<file path="config.mk">
export PLATFORM = ihp-sg13g2
export DESIGN_NAME = bcd_serial_addsub_flat
export DESIGN_NICKNAME = d
export VERILOG_FILES = /design/src/rtl/bcd_serial_addsub_if.sv /design/src/rtl/bcd_serial_addsub.sv /design/src/flat_wrapper.sv
export SDC_FILE = /design/constraint.sdc
export NUM_CORES = 1
export LEC_CHECK = 0
export BUFFER_PORTS_ARGS = -buffer_cell sg13g2_buf_2
export CORE_MARGIN = 20
export CORE_UTILIZATION = 28
export CTS_CLUSTER_DIAMETER = 200
export DETAILED_ROUTE_END_ITERATION = 10
export MAX_ROUTING_LAYER = Metal4
export PLACE_DENSITY = 0.48
export SYNTH_ARGS = -nofsm -noshare
export SYNTH_HDL_FRONTEND = slang
export SYNTH_SLANG_ARGS = --single-unit
</file>
<file path="constraint.sdc">
create_clock -name clk -period 2.2 [get_ports clk]
set_input_delay 0.44 -clock clk [delete_from_list [all_inputs] [get_ports clk]]
set_output_delay 0.44 -clock clk [all_outputs]
set_load 0.02 [all_outputs]
</file>
<file path="src/rtl/bcd_serial_addsub_if.sv">
// Request/response bundle for the digit-serial BCD add/subtract unit.
// The requester drives start/mode/operands; the unit returns status and result.
interface bcd_serial_addsub_if #(
  parameter int NDIGITS = 4
);
  logic                   start;
  logic                   mode;
  logic [4*NDIGITS-1:0]   bcd_a;
  logic [4*NDIGITS-1:0]   bcd_b;
  logic                   busy;
  logic                   done;
  logic [4*NDIGITS+3:0]   bcd_out;
  logic                   neg;
  logic                   err;

  modport master (
    output start, mode, bcd_a, bcd_b,
    input  busy, done, bcd_out, neg, err
  );

  modport slave (
    input  start, mode, bcd_a, bcd_b,
    output busy, done, bcd_out, neg, err
  );
endinterface

</file>
<file path="src/rtl/bcd_serial_addsub.sv">
// Digit-serial BCD add/subtract, LSD first. Subtraction goes through nine's
// complement; a negative result is turned into its magnitude by a second FIX pass.

// One decimal-correct digit step: sum = x + y + cin, wrapped into 0..9 with carry.
module bcd_digit_step (
  input  logic [3:0] x,
  input  logic [3:0] y,
  input  logic       cin,
  output logic [3:0] sum,
  output logic       cout
);
  logic [4:0] raw;

  always_comb begin
    raw  = {1'b0, x} + {1'b0, y} + {4'b0000, cin};
    cout = (raw > 5'd9);
    sum  = cout ? (raw[3:0] + 4'd6) : raw[3:0];
  end
endmodule

module bcd_serial_addsub #(
  parameter int NDIGITS = 4
) (
  input  logic                 clk,
  input  logic                 reset,
  bcd_serial_addsub_if.slave   bus
);
  localparam int IW = (NDIGITS > 1) ? $clog2(NDIGITS) : 1;
  localparam int W  = 4 * NDIGITS;

  typedef enum logic [1:0] {IDLE, ADD, FIX, DONE} stateT;

  stateT          state, stateNxt;
  logic           modeR, modeNxt;
  logic [W-1:0]   aR, aNxt;
  logic [W-1:0]   bR, bNxt;
  logic [IW-1:0]  idx, idxNxt;
  logic           carry, carryNxt;
  logic [W+3:0]   outR, outNxt;
  logic           negR, negNxt;
  logic           errR, errNxt;

  logic [3:0]     aDig, bDig, dDig;
  logic [3:0]     stepX, stepY, stepSum;
  logic           stepCout;
  logic           badIn;
  logic           lastIdx;

  // Current digit of each operand and of the partial result.
  always_comb begin
    aDig = 4'd0;
    bDig = 4'd0;
    dDig = 4'd0;
    for (int i = 0; i < NDIGITS; i++) begin
      if (idx == IW'(i)) begin
        aDig = aR[4*i +: 4];
        bDig = bR[4*i +: 4];
        dDig = outR[4*i +: 4];
      end
    end
  end

  always_comb begin
    badIn = 1'b0;
    for (int i = 0; i < NDIGITS; i++) begin
      if (bus.bcd_a[4*i +: 4] > 4'd9 || bus.bcd_b[4*i +: 4] > 4'd9)
        badIn = 1'b1;
    end
  end

  // ADD: A + B (or A + nine's complement of B). FIX: nine's complement of the
  // partial result plus the pending carry, i.e. ten's complement serially.
  always_comb begin
    if (state == FIX) begin
      stepX = 4'd9 - dDig;
      stepY = 4'd0;
    end else begin
      stepX = aDig;
      stepY = modeR ? (4'd9 - bDig) : bDig;
    end
  end

  bcd_digit_step uStep (
    .x    (stepX),
    .y    (stepY),
    .cin  (carry),
    .sum  (stepSum),
    .cout (stepCout)
  );

  assign lastIdx = (idx == IW'(NDIGITS - 1));

  always_comb begin
    stateNxt = state;
    modeNxt  = modeR;
    aNxt     = aR;
    bNxt     = bR;
    idxNxt   = idx;
    carryNxt = carry;
    outNxt   = outR;
    negNxt   = negR;
    errNxt   = errR;

    case (state)
      IDLE, DONE: begin
        if (bus.start) begin
          modeNxt  = bus.mode;
          aNxt     = bus.bcd_a;
          bNxt     = bus.bcd_b;
          idxNxt   = '0;
          outNxt   = '0;
          negNxt   = 1'b0;
          errNxt   = 1'b0;
          carryNxt = bus.mode;
          if (badIn) begin
            errNxt   = 1'b1;
            stateNxt = DONE;
          end else begin
            stateNxt = ADD;
          end
        end else if (state == DONE) begin
          stateNxt = IDLE;
        end
      end

      ADD: begin
        for (int i = 0; i < NDIGITS; i++)
          if (idx == IW'(i)) outNxt[4*i +: 4] = stepSum;
        carryNxt = stepCout;
        idxNxt   = idx + IW'(1);
        if (lastIdx) begin
          idxNxt = '0;
          if (!modeR) begin
            outNxt[W +: 4] = {3'b000, stepCout};
            stateNxt       = DONE;
          end else if (stepCout) begin
            stateNxt = DONE;
          end else begin
            // No end-around borrow out: A < B, result is in ten's complement.
            carryNxt = 1'b1;
            stateNxt = FIX;
          end
        end
      end

      FIX: begin
        for (int i = 0; i < NDIGITS; i++)
          if (idx == IW'(i)) outNxt[4*i +: 4] = stepSum;
        carryNxt = stepCout;
        idxNxt   = idx + IW'(1);
        if (lastIdx) begin
          idxNxt   = '0;
          negNxt   = 1'b1;
          stateNxt = DONE;
        end
      end

      default: stateNxt = IDLE;
    endcase
  end

  always_ff @(posedge clk) begin
    if (reset) begin
      state <= IDLE;
      modeR <= 1'b0;
      aR    <= '0;
      bR    <= '0;
      idx   <= '0;
      carry <= 1'b0;
      outR  <= '0;
      negR  <= 1'b0;
      errR  <= 1'b0;
    end else begin
      state <= stateNxt;
      modeR <= modeNxt;
      aR    <= aNxt;
      bR    <= bNxt;
      idx   <= idxNxt;
      carry <= carryNxt;
      outR  <= outNxt;
      negR  <= negNxt;
      errR  <= errNxt;
    end
  end

  assign bus.busy    = (state == ADD) || (state == FIX);
  assign bus.done    = (state == DONE);
  assign bus.bcd_out = outR;
  assign bus.neg     = negR;
  assign bus.err     = errR;
endmodule

</file>
<file path="src/flat_wrapper.sv">
// flat-port wrapper written by rule: the top's interface ports become plain ports
module bcd_serial_addsub_flat 
#(
  parameter int NDIGITS = 4
)
  (clk, reset, bus_start, bus_mode, bus_bcd_a, bus_bcd_b, bus_busy, bus_done, bus_bcd_out, bus_neg, bus_err);
  bcd_serial_addsub_if #(.NDIGITS(NDIGITS)) bus_i ();
  input  logic clk;
  input  logic reset;
  input wire logic [$bits(bus_i.start)-1:0] bus_start;
  input wire logic [$bits(bus_i.mode)-1:0] bus_mode;
  input wire logic [$bits(bus_i.bcd_a)-1:0] bus_bcd_a;
  input wire logic [$bits(bus_i.bcd_b)-1:0] bus_bcd_b;
  output wire logic [$bits(bus_i.busy)-1:0] bus_busy;
  output wire logic [$bits(bus_i.done)-1:0] bus_done;
  output wire logic [$bits(bus_i.bcd_out)-1:0] bus_bcd_out;
  output wire logic [$bits(bus_i.neg)-1:0] bus_neg;
  output wire logic [$bits(bus_i.err)-1:0] bus_err;
  assign bus_i.start = bus_start;
  assign bus_i.mode = bus_mode;
  assign bus_i.bcd_a = bus_bcd_a;
  assign bus_i.bcd_b = bus_bcd_b;
  assign bus_busy = bus_i.busy;
  assign bus_done = bus_i.done;
  assign bus_bcd_out = bus_i.bcd_out;
  assign bus_neg = bus_i.neg;
  assign bus_err = bus_i.err;
  bcd_serial_addsub #(.NDIGITS(NDIGITS)) u_core (.clk(clk), .reset(reset), .bus(bus_i));
endmodule
</file>
==> flow_metrics.env, run 1 <==
export IMPL_io_pins=60
export IMPL_gp_congestion=0.6288
export IMPL_area_growth_pct=26.56
export IMPL_drt_wl_total_mm=14.38
export IMPL_setup_violations=0
export IMPL_n_tap_cell=0
export IMPL_ys_types=36
export IMPL_dp_cells=530
export IMPL_drive_gt1_share_pct=14.87
export IMPL_nNetsFinal=589
export IMPL_num_rows=39
export IMPL_routed_wl_metal3_mm=6.324
export IMPL_wl_metal4_um=338
export IMPL_min_from="u_core.bR[7]$_SDFFE_PP0P_"
export IMPL_cts_buffers=17
export IMPL_fmax_mhz=484.8
export IMPL_synthesis_area_um2=6456
export IMPL_ys_flop_type="dfrbpq_1"
export IMPL_synth_largest_area_cell="dfrbpq_1"
export IMPL_track_usage_pct=7.635
export IMPL_antenna_found_initial=0
export IMPL_multi_input_area_um2=3260
export IMPL_rr_startpoint="u_core.idx[0]$_SDFFE_PP0P_"
export IMPL_finalClockSkew_ps=7.383
export IMPL_postCtsHoldBufs=0
export IMPL_slew_violations=0
export IMPL_dieArea_um2=36800
export IMPL_dp_hpwl_mm=11.63
export IMPL_status="finished, violations left"
export IMPL_max_slew_worst_pin_slew_ps=294.4
export IMPL_die_w_um=191.8
export IMPL_cts_setup_buffers=0
export IMPL_max_slew_margin_rel_pct=88.26
export IMPL_drt_iter0_markers=183
export IMPL_syn_mean_instance_area_um2=15.71
export IMPL_synth_area_leaders="dfrbpq_1 (43%), nand2_1 (9.9%), a21oi_1 (7.3%)"
export IMPL_cap_violations=0
export IMPL_powerDensity_nw_per_um2=448.8
export IMPL_vias_per_cell=5.765
export IMPL_critPathCaptureType="flop"
export IMPL_max_clock_path_buffers=2
export IMPL_arrival_ps=2240
export IMPL_synth_common_cells="nand2_1 (88), dfrbpq_1 (57), a21oi_1 (52), o21ai_1 (24), buf_1 (22)"
export IMPL_grt_pass1_wl_mm=22.58
export IMPL_slowest_stage="dfrbpq_1"
export IMPL_yosysSeqAreaShare_pct=43.26
export IMPL_grt_pass1_vias=3510
export IMPL_seq_area_um2=2792
export IMPL_post_route_period_util_pct=93.75
export IMPL_nFillCells=1477
export IMPL_cts_root_buffer="buf_8"
export IMPL_fp_coreArea_um2=22360
export IMPL_io_buffers=56
export IMPL_postSynthCellCount=411
export IMPL_initial_core_util_pct=28.87
export IMPL_instances_no_fill=558
export IMPL_hold_path_class="reg -> reg"
export IMPL_start_kind="flop"
export IMPL_antenna_left=0
export IMPL_cts_clk_slew_worst_paths_ps=30
export IMPL_worstSetupPathType="reg -> reg"
export IMPL_cp_cell_sequence="buf_1, mux4_1, nor3_1, a221oi_1, a21o_1, a221oi_1, or4_1, o21ai_1, nor3_1, nor3_2"
export IMPL_ys_ff_latch=57
export IMPL_vias=3217
export IMPL_cts_resized=0
export IMPL_setup_tns_ps=0
export IMPL_ir_drop_mv=5.425
export IMPL_violations="fanout limit"
export IMPL_yosys_warnings=1
export IMPL_critical_path_max_stage_delay_ps=340
export IMPL_drv_fanout=1
export IMPL_leakagePower_nw=922.8
export IMPL_fp_dieH_um=191.8
export IMPL_drc=0
export IMPL_wl_metal2_mm=7.715
export IMPL_grt_max_degree=17
export IMPL_overflow=0
export IMPL_hold_violations=0
export IMPL_path_max_fanout=8
export IMPL_clkLatencyLatePin_ps=300
export IMPL_numClockSinks=57
export IMPL_required_ps=2380
export IMPL_antenna_cells=0
export IMPL_cp_startpoint="u_core.idx[0]$_SDFFE_PP0P_"
export IMPL_cts_tree="done"
export IMPL_rsz0062_at_grt="false"
export IMPL_htreeDepth=4
export IMPL_finalCriticalPeriod_ps=2063
export IMPL_firstDrtPassIters=4
export IMPL_wl_per_cell_um=25.77
export IMPL_synth_top_area_share_pct=43.26
export IMPL_yosysMostFrequentCell="nand2_1"
==> flip-flops by register name, summed over array words and instances (netlist names) <==
name / flops
u_core.bus.err: 1
u_core.idx: 2
u_core.state: 2
u_core.bus.bcd_out: 17
u_core.carry: 1
u_core.bus.neg: 1
u_core.bR: 16
u_core.modeR: 1
u_core.aR: 16
==> worst max-delay path, delay by kind of cell, from the launching register on <==
kind                   cells  cell delay [ps]
muxes                      1              300
and+or+nand+nor            4              460
buffers and inverters      1              260
DFF                        1              340
AOI/OAI and AO/OA          4              590
==> cell type report <==
| class | count | share of cell area (%) |
|---|---|---|
| multi-input cells | 311 | 39.91 |
| clock buffers | 17 | 9.172 |
| clock inverters | 7 | 0.4664 |
| tie cells | 60 | 5.330 |
| flip-flops and latches | 57 | 34.18 |
| inverters | 6 | 0.3997 |
| repair buffers | 100 | 10.55 |
==> cells in the final DEF, fill, tap and decap left out, types with 7 or more instances in the layout <==
cell type and n:
dfrbpq_1 57, nand2b_1 9, nor3_1 11, buf_16 16
buf_2 58, inv_1 13, xor2_1 7, and2_1 10
buf_1 39, o21ai_1 24, xnor2_1 12, a21oi_1 52
tiehi 57, nand3_1 18, nor2_1 15, a22oi_1 9
nand2_1 88, mux4_1 12
==> power breakdown <==
group          switching (W)  internal (W)
logic               0.000341      0.000272
clock network       0.000406       0.00110
registers          0.0000462       0.00151
==> kinds of logic after synthesis <==
family | share of synthesized area, %
simple gates | 23.67
flops | 43.26
compound gates | 14.08
xor+xnor | 4.272
other cells | 0.2249
mux | 8.488
buf+inv | 6.015
==> worst paths after layout <==
path                                                       endpoint  slack [ps]  cells after the start
worst max register to register  u_core.bus.bcd_out[14]$_SDFFE_PP0P_         140                     10
worst max-delay path            u_core.bus.bcd_out[14]$_SDFFE_PP0P_         140                     10
worst min register to register            u_core.bR[7]$_SDFFE_PP0P_         300                      2
worst min-delay path                      u_core.bR[7]$_SDFFE_PP0P_         300                      2
==> routing by layer <==
layer	global-route usage [%]	share of wire [%]	vias to the layer above
Metal1	-	-	1706
Metal2	13.12	54	1461
Metal3	9.130	44	50
Metal4	0.2200	2.4	0
Metal5	-	0	-
==> stage by stage <==
step	utilization, %	hold WS [ps]	setup slack (ps)	area [um^2]	power (W)
global route	36.54	300.2	4.391	8170	0.003819
floorplan	-	277.2	471.1	6877	0.002000
finish	36.54	296.5	137.4	8170	0.003667
detailed placement	32.82	289.9	74.95	7339	0.002159
CTS	36.34	297.5	103.6	8127	0.003681
global placement	32.82	286.9	144.7	7339	0.002153
(Power assumes the default switching activity.)
==> run 2: changes to the inputs <==
--- a/config.mk
+++ b/config.mk
@@ -11,7 +11,7 @@
 export CTS_CLUSTER_DIAMETER = 200
 export DETAILED_ROUTE_END_ITERATION = 10
 export MAX_ROUTING_LAYER = Metal4
-export PLACE_DENSITY = 0.48
+export PLACE_DENSITY_LB_ADDON = 0.1
 export SYNTH_ARGS = -nofsm -noshare
 export SYNTH_HDL_FRONTEND = slang
 export SYNTH_SLANG_ARGS = --single-unit
==> run 2 against run 1 <==
Against the previous run:
- the run still ends with fanout limit unresolved
- combinational power barely moved
- utilization fell by 0.14 points
- non-clock buffer count fell by 4
- global-route usage rose by 0.33 points
- final cell count fell by 0.72%
- via count fell by 2.2%
- clock-buffer cell count did not move
- critical endpoint is now u_core.bus.bcd_out[10]$_SDFFE_PP0P_
==> flow_metrics.env, run 2 (synthesis gave the netlist of run 1 again) <==
export IMPL_cts_tree="done"
export IMPL_overflow=0
export IMPL_finalCriticalPeriod_ps=1978
export IMPL_hold_depth=2
export IMPL_min_from="u_core.bus.bcd_out[16]$_SDFFE_PP0P_"
export IMPL_htreeDepth=4
export IMPL_grt_max_degree=17
export IMPL_r2r_cells=9
export IMPL_area_growth_pct=26.08
export IMPL_hold_violations=0
export IMPL_gp_congestion=0.6245
export IMPL_max_slew_worst_pin_slew_ps=427.7
export IMPL_arrival_ps=2140
export IMPL_slew_violations=0
export IMPL_critPathCaptureType="flop"
export IMPL_ff2ff_setup_slack_ps=220
export IMPL_violations="fanout limit"
export IMPL_critical_path_max_stage_delay_ps=330
export IMPL_cp_cell_sequence="mux4_1, xor2_1, a221oi_1, a21o_1, a221oi_1, or4_1, o21ai_1, nor3_1, nor3_1"
export IMPL_worstSetupPathType="reg -> reg"
export IMPL_fp_dieH_um=191.8
export IMPL_grt_pass1_wl_mm=23.24
export IMPL_antenna_found_initial=0
export IMPL_drv_fanout=1
export IMPL_antenna_left=0
export IMPL_layout_common_cells="nand2_1 (88), buf_2 (62), dfrbpq_1 (57), tiehi (57), a21oi_1 (52)"
export IMPL_hold_path_class="reg -> reg"
export IMPL_path_max_fanout=7
export IMPL_cts_buffers=17
export IMPL_nNetsFinal=585
export IMPL_dp_cells=528
export IMPL_setup_tns_ps=0
export IMPL_drive_gt1_share_pct=15.70
export IMPL_leakagePower_nw=924.3
export IMPL_instances_no_fill=554
export IMPL_placed_area_um2=7321
export IMPL_holdPathEnd="u_core.bus.bcd_out[16]$_SDFFE_PP0P_"
export IMPL_io_buffers=56
export IMPL_vias_per_cell=5.677
export IMPL_grtUsagemetal3_pct=9.933
export IMPL_setup_violations=0
export IMPL_drt_wl_total_mm=14.90
export IMPL_max_clock_path_buffers=2
export IMPL_num_rows=39
export IMPL_final_common_cell="nand2_1"
export IMPL_post_route_period_util_pct=89.91
export IMPL_track_usage_pct=7.962
export IMPL_metal2_usage_pct=13.37
export IMPL_die_w_um=191.8
export IMPL_fmax_mhz=505.6
export IMPL_io_pins=60
export IMPL_ir_drop_mv=4.346
export IMPL_r2r_end="u_core.bus.bcd_out[10]$_SDFFE_PP0P_"
export IMPL_start_kind="flop"
export IMPL_grt_pass1_vias=3464
export IMPL_cts_clk_slew_worst_paths_ps=30
export IMPL_fp_coreArea_um2=22360
export IMPL_powerDensity_nw_per_um2=450.4
export IMPL_max_slew_margin_rel_pct=82.94
export IMPL_cap_violations=0
export IMPL_numClockSinks=57
export IMPL_n_tap_cell=0
export IMPL_clkLatencyLatePin_ps=300
export IMPL_firstDrtPassIters=4
export IMPL_status="finished, violations left"
export IMPL_cp_depth=9
export IMPL_rsz0062_at_grt="false"
export IMPL_layout_cell_area_non_filler_um2=8139
export IMPL_dp_hpwl_mm=12.26
export IMPL_grt_util_metal4_pct=0
export IMPL_required_ps=2360
export IMPL_drc=0
export IMPL_rr_startpoint="u_core.idx[0]$_SDFFE_PP0P_"
export IMPL_largest_reg_flops=17
export IMPL_cts_root_buffer="buf_8"
export IMPL_antenna_cells=0
export IMPL_critical_path_top_delay_family="compound AO/OA/AOI/OAI gates"
export IMPL_dieArea_um2=36800
export IMPL_drt_iter0_markers=97
export IMPL_finalClockSkew_ps=5.476
export IMPL_crit_buf_inv=0
export IMPL_wl_per_cell_um=26.90
export IMPL_initial_core_util_pct=28.87
export IMPL_grt_busiest_layer="Metal2"
export IMPL_slowest_stage="dfrbpq_1"
export IMPL_vias=3145
## run 2: final cells by class
class,instances,area [um^2]
fillers,1472,14220
multi-input cells,311,3260
flip-flops and latches,57,2792
repair buffers,96,831.0
clock buffers,17,749.3
tie cells,60,435.5
clock inverters,7,38.10
inverters,6,32.66
## run 2: through the flow
| stage | setup slack (ps) | hold WS, ps | power [W] | utilization, % |
|---|---|---|---|---|
| after floorplan | 471.1 | 277.2 | 0.002000 | - |
| after global placement | 162.7 | 289.1 | 0.002165 | 32.74 |
| after detailed placement | 66.63 | 288.7 | 0.002162 | 32.74 |
| after CTS | 76.12 | 297.2 | 0.003685 | 36.26 |
| after global routing | 52.46 | 300.2 | 0.003821 | 36.40 |
| final | 222.1 | 292.1 | 0.003666 | 36.40 |
## run 2: worst reg2reg max path, stage by stage, from the launching register on
cell and delay (ps):
dfrbpq_1 330, mux4_1 300, xor2_1 150, a221oi_1 250, a21o_1 220, a221oi_1 90, or4_1 200, o21ai_1 100
nor3_1 90, nor3_1 100
## run 2: how the worst max path moves through the flow
stage / slack [ps] / end / from
finish: 220 / u_core.bus.bcd_out[10]$_SDFFE_PP0P_ / u_core.idx[0]$_SDFFE_PP0P_
floorplan: 470 / u_core.bus.bcd_out[14]$_SDFFE_PP0P_ / u_core.idx[0]$_SDFFE_PP0P_
global placement: 160 / u_core.bus.bcd_out[7]$_SDFFE_PP0P_ / u_core.idx[0]$_SDFFE_PP0P_
CTS: 80 / u_core.bus.bcd_out[3]$_SDFFE_PP0P_ / u_core.idx[0]$_SDFFE_PP0P_
global route: 50 / u_core.bus.bcd_out[6]$_SDFFE_PP0P_ / u_core.idx[1]$_SDFFE_PP0P_
detailed placement: 70 / u_core.bus.bcd_out[3]$_SDFFE_PP0P_ / u_core.idx[0]$_SDFFE_PP0P_
## run 2: power by group
group	switching (W)	total, W	internal, W
registers	0.0000479	0.00155	0.00151
clock network	0.000405	0.00150	0.00110
logic	0.000343	0.000611	0.000268
## run 2: per-layer routing
| layer | up-vias | routed length, um |
|---|---|---|
| Metal5 | - | 0 |
| Metal4 | 0 | 69 |
| Metal2 | 1417 | 7879 |
| Metal1 | 1706 | - |
| Metal3 | 22 | 6952 |
## run 2: repair_timing
item | 4_1_cts | 5_1_grt
resized for setup | 0 | 1
hold buffers | 0 | 0
endpoints found under the setup margin | 0 | 13
setup buffers | 0 | 2
==> run 3: changes to the inputs <==
--- a/config.mk
+++ b/config.mk
@@ -5,6 +5,7 @@
 export SDC_FILE = /design/constraint.sdc
 export NUM_CORES = 1
 export LEC_CHECK = 0
+export ABC_AREA = 1
 export BUFFER_PORTS_ARGS = -buffer_cell sg13g2_buf_2
 export CORE_MARGIN = 20
 export CORE_UTILIZATION = 28
==> run 3 against run 2 <==
Against the previous run:
- the run still ends with fanout limit unresolved
- clock skew up 12 ps
- fmax down 1.6%
- global-route usage up 0.093 points
- area after synthesis down 8.4%
- wire length down 5.8%
==> flow_metrics.env, run 3 <==
export IMPL_path_max_fanout=7
export IMPL_fp_dieH_um=185.3
export IMPL_cts_root_buffer="buf_8"
export IMPL_drv_fanout=1
export IMPL_pwr_share_comb_pct=18.6
export IMPL_cts_tree="done"
export IMPL_hold_depth=2
export IMPL_instances_no_fill=575
export IMPL_grt_pass1_vias=3263
export IMPL_finalCriticalPeriod_ps=2010
export IMPL_htreeDepth=4
export IMPL_holdPathEnd="u_core.aR[1]$_SDFFE_PP0P_"
export IMPL_max_slew_worst_pin_slew_ps=450.0
export IMPL_arrival_ps=2180
export IMPL_ys_ff_latch=57
export IMPL_finalClockSkew_ps=17.41
export IMPL_nNetsFinal=606
export IMPL_slew_violations=0
export IMPL_fp_coreArea_um2=20270
export IMPL_critical_path_max_stage_delay_ps=220
export IMPL_synthesis_area_um2=5915
export IMPL_antenna_found_initial=0
export IMPL_p_sw_share_pct=24.17
export IMPL_start_kind="flop"
export IMPL_yosysSeqAreaShare_pct=47.21
export IMPL_dp_cells=542
export IMPL_ff2ff_setup_slack_ps=190
export IMPL_r2r_end="u_core.bus.bcd_out[13]$_SDFFE_PP0P_"
export IMPL_synth_common_cells="o21ai_1 (65), a21oi_1 (62), inv_1 (59), dfrbpq_1 (57), nand2_1 (46)"
export IMPL_clkLatencyLatePin_ps=300
export IMPL_synth_largest_area_cell="dfrbpq_1"
export IMPL_multi_input_area_um2=2535
export IMPL_vias=2981
export IMPL_drc=0
export IMPL_cp_common_cell="nand2_2"
export IMPL_rr_startpoint="u_core.idx[0]$_SDFFE_PP0P_"
export IMPL_wl_per_cell_um=24.40
export IMPL_cts_clk_slew_worst_paths_ps=30
export IMPL_dp_hpwl_mm=11.18
export IMPL_firstDrtPassIters=4
export IMPL_ir_drop_mv=4.984
export IMPL_postCtsHoldBufs=0
export IMPL_min_from="u_core.aR[1]$_SDFFE_PP0P_"
export IMPL_leakagePower_nw=815.0
export IMPL_area_growth_pct=30.12
export IMPL_total_power_w=0.003863
export IMPL_status="finished, violations left"
export IMPL_critPathCaptureType="flop"
export IMPL_grt_max_degree=17
export IMPL_violations="fanout limit"
export IMPL_num_rows=37
export IMPL_max_clock_path_buffers=2
export IMPL_postSynthCellCount=420
export IMPL_cts_buffers=17
export IMPL_numClockSinks=57
export IMPL_hold_path_class="reg -> reg"
export IMPL_seq_area_um2=2796
export IMPL_drive_gt1_share_pct=18.61
export IMPL_hold_violations=0
export IMPL_dp_slack_ps=104.4
export IMPL_synth_top_area_share_pct=47.21
export IMPL_layout_common_cells="inv_1 (66), o21ai_1 (65), a21oi_1 (62)"
export IMPL_antenna_cells=0
export IMPL_required_ps=2370
export IMPL_largest_reg_flops=17
export IMPL_p_sw_w=0.0009338
export IMPL_p_seq_share_pct=42.3
export IMPL_vias_per_cell=5.184
export IMPL_gp_congestion=0.6258
export IMPL_post_route_period_util_pct=91.36
export IMPL_fmax_mhz=497.5
export IMPL_worstSetupPathType="reg -> reg"
export IMPL_setup_violations=0
export IMPL_r2r_cells=18
export IMPL_antenna_left=0
export IMPL_ys_types=32
export IMPL_layout_setup_ws_ps=190.1
export IMPL_cp_cell_sequence="buf_2, nor2_2, buf_1, inv_2, nor2b_2, nor2_2, nor2b_2, nand2_2, xnor2_1, o21ai_1, xor2_1, nand3_1, nand2_2, nand2_2, nand2_2, xnor2_1, nand2_2, o21ai_1"
export IMPL_overflow=0
export IMPL_io_buffers=56
export IMPL_fin_util_pct=37.96
export IMPL_final_common_cell="inv_1"
export IMPL_dieArea_um2=34350
export IMPL_die_w_um=185.3
export IMPL_synth_area_leaders="dfrbpq_1 (47%), o21ai_1 (10%), a21oi_1 (9.5%)"
export IMPL_p_clk_share_pct=39.1
export IMPL_initial_core_util_pct=29.17
export IMPL_yosysMostFrequentCell="o21ai_1"
export IMPL_holdWs_ps=289.5
export IMPL_yosys_warnings=1
export IMPL_drt_iter0_markers=98
export IMPL_slowest_stage="dfrbpq_2"
export IMPL_powerDensity_nw_per_um2=501.9
export IMPL_internal_power_w=0.002928
export IMPL_max_slew_margin_rel_pct=82.05
export IMPL_drt_wl_total_mm=14.03
export IMPL_ys_flop_type="dfrbpq_1"
export IMPL_n_tap_cell=0
export IMPL_nFillCells=1378
export IMPL_grt_pass1_wl_mm=21.61
export IMPL_io_pins=60
export IMPL_cap_violations=0
export IMPL_track_usage_pct=8.055
export IMPL_syn_mean_instance_area_um2=14.08
## run 3: layer usage
layer | share of wire [%] | GRT usage, % | up-vias | routed length, um
Metal1 | - | - | 1664 | -
Metal2 | 51 | 13.72 | 1293 | 7203
Metal3 | 48 | 9.895 | 24 | 6737
Metal4 | 0.63 | 0 | 0 | 88
Metal5 | 0 | - | - | 0
## run 3: worst max-delay path by stage
stage / start / end / slack (ps) / cells past startpoint
2_1_floorplan: u_core.idx[0]$_SDFFE_PP0P_ / u_core.bus.bcd_out[5]$_SDFFE_PP0P_ / 460 / 16
3_3_place_gp: u_core.idx[1]$_SDFFE_PP0P_ / u_core.bus.bcd_out[13]$_SDFFE_PP0P_ / 160 / 16
3_5_place_dp: u_core.idx[0]$_SDFFE_PP0P_ / u_core.bus.bcd_out[5]$_SDFFE_PP0P_ / 100 / 17
4_1_cts: u_core.idx[0]$_SDFFE_PP0P_ / u_core.bus.bcd_out[5]$_SDFFE_PP0P_ / 90 / 17
5_1_grt: u_core.idx[1]$_SDFFE_PP0P_ / u_core.bus.bcd_out[5]$_SDFFE_PP0P_ / -10 / 18
6_report: u_core.idx[0]$_SDFFE_PP0P_ / u_core.bus.bcd_out[13]$_SDFFE_PP0P_ / 190 / 18
## run 3: worst max-delay path, delay by kind of cell (launching register included)
| family | cells | cell delay (ps) |
|---|---|---|
| and+or+nand+nor | 10 | 760 |
| DFF | 1 | 220 |
| xor gates and xnor gates | 3 | 420 |
| buffers and inverters | 3 | 250 |
| AOI/OAI and AO/OA | 2 | 240 |
## run 3: cells by family (layout without fill, tap and decap cells)
kind of cell / count (synthesis) / count (layout) / share of synthesized area [%]
AOI/OAI and AO/OA: 138 / 138 / 21.68
xor gates and xnor gates: 8 / 8 / 1.963
buffers and inverters: 84 / 181 / 9.755
DFF: 57 / 57 / 47.21
other: 2 / 60 / 0.2454
and+or+nand+nor: 131 / 131 / 19.14
## run 3: what timing repair did
action	4_1_cts	5_1_grt
setup endpoints to repair	0	12
setup buffers	0	9
gates resized for setup	0	4
hold endpoints to repair	0	0
## run 3: layout make-up
cell class	count	area share [%]
clock buffer	17	9.736
timing repair buffer	95	10.35
inverter	62	4.503
multi-input combinational	277	32.93
tie	60	5.658
clock inverter	7	0.4950
sequential	57	36.33
## run 3: stage by stage
stage / setup TNS (ps) / area [um^2]
after floorplan: 0 / 6336
after global placement: 0 / 6835
after detailed placement: 0 / 6835
after CTS: 0 / 7622
after global routing: -10.17 / 7697
final: 0 / 7697
## run 3: power by group through the flow
stage               Combinational, W  Clock (W)  Sequential (W)
CTS                         0.000708    0.00154         0.00164
detailed placement          0.000704          0         0.00165
floorplan                   0.000499          0         0.00165
global placement            0.000700          0         0.00165
global route                0.000810    0.00159         0.00165
finish                      0.000718    0.00151         0.00163
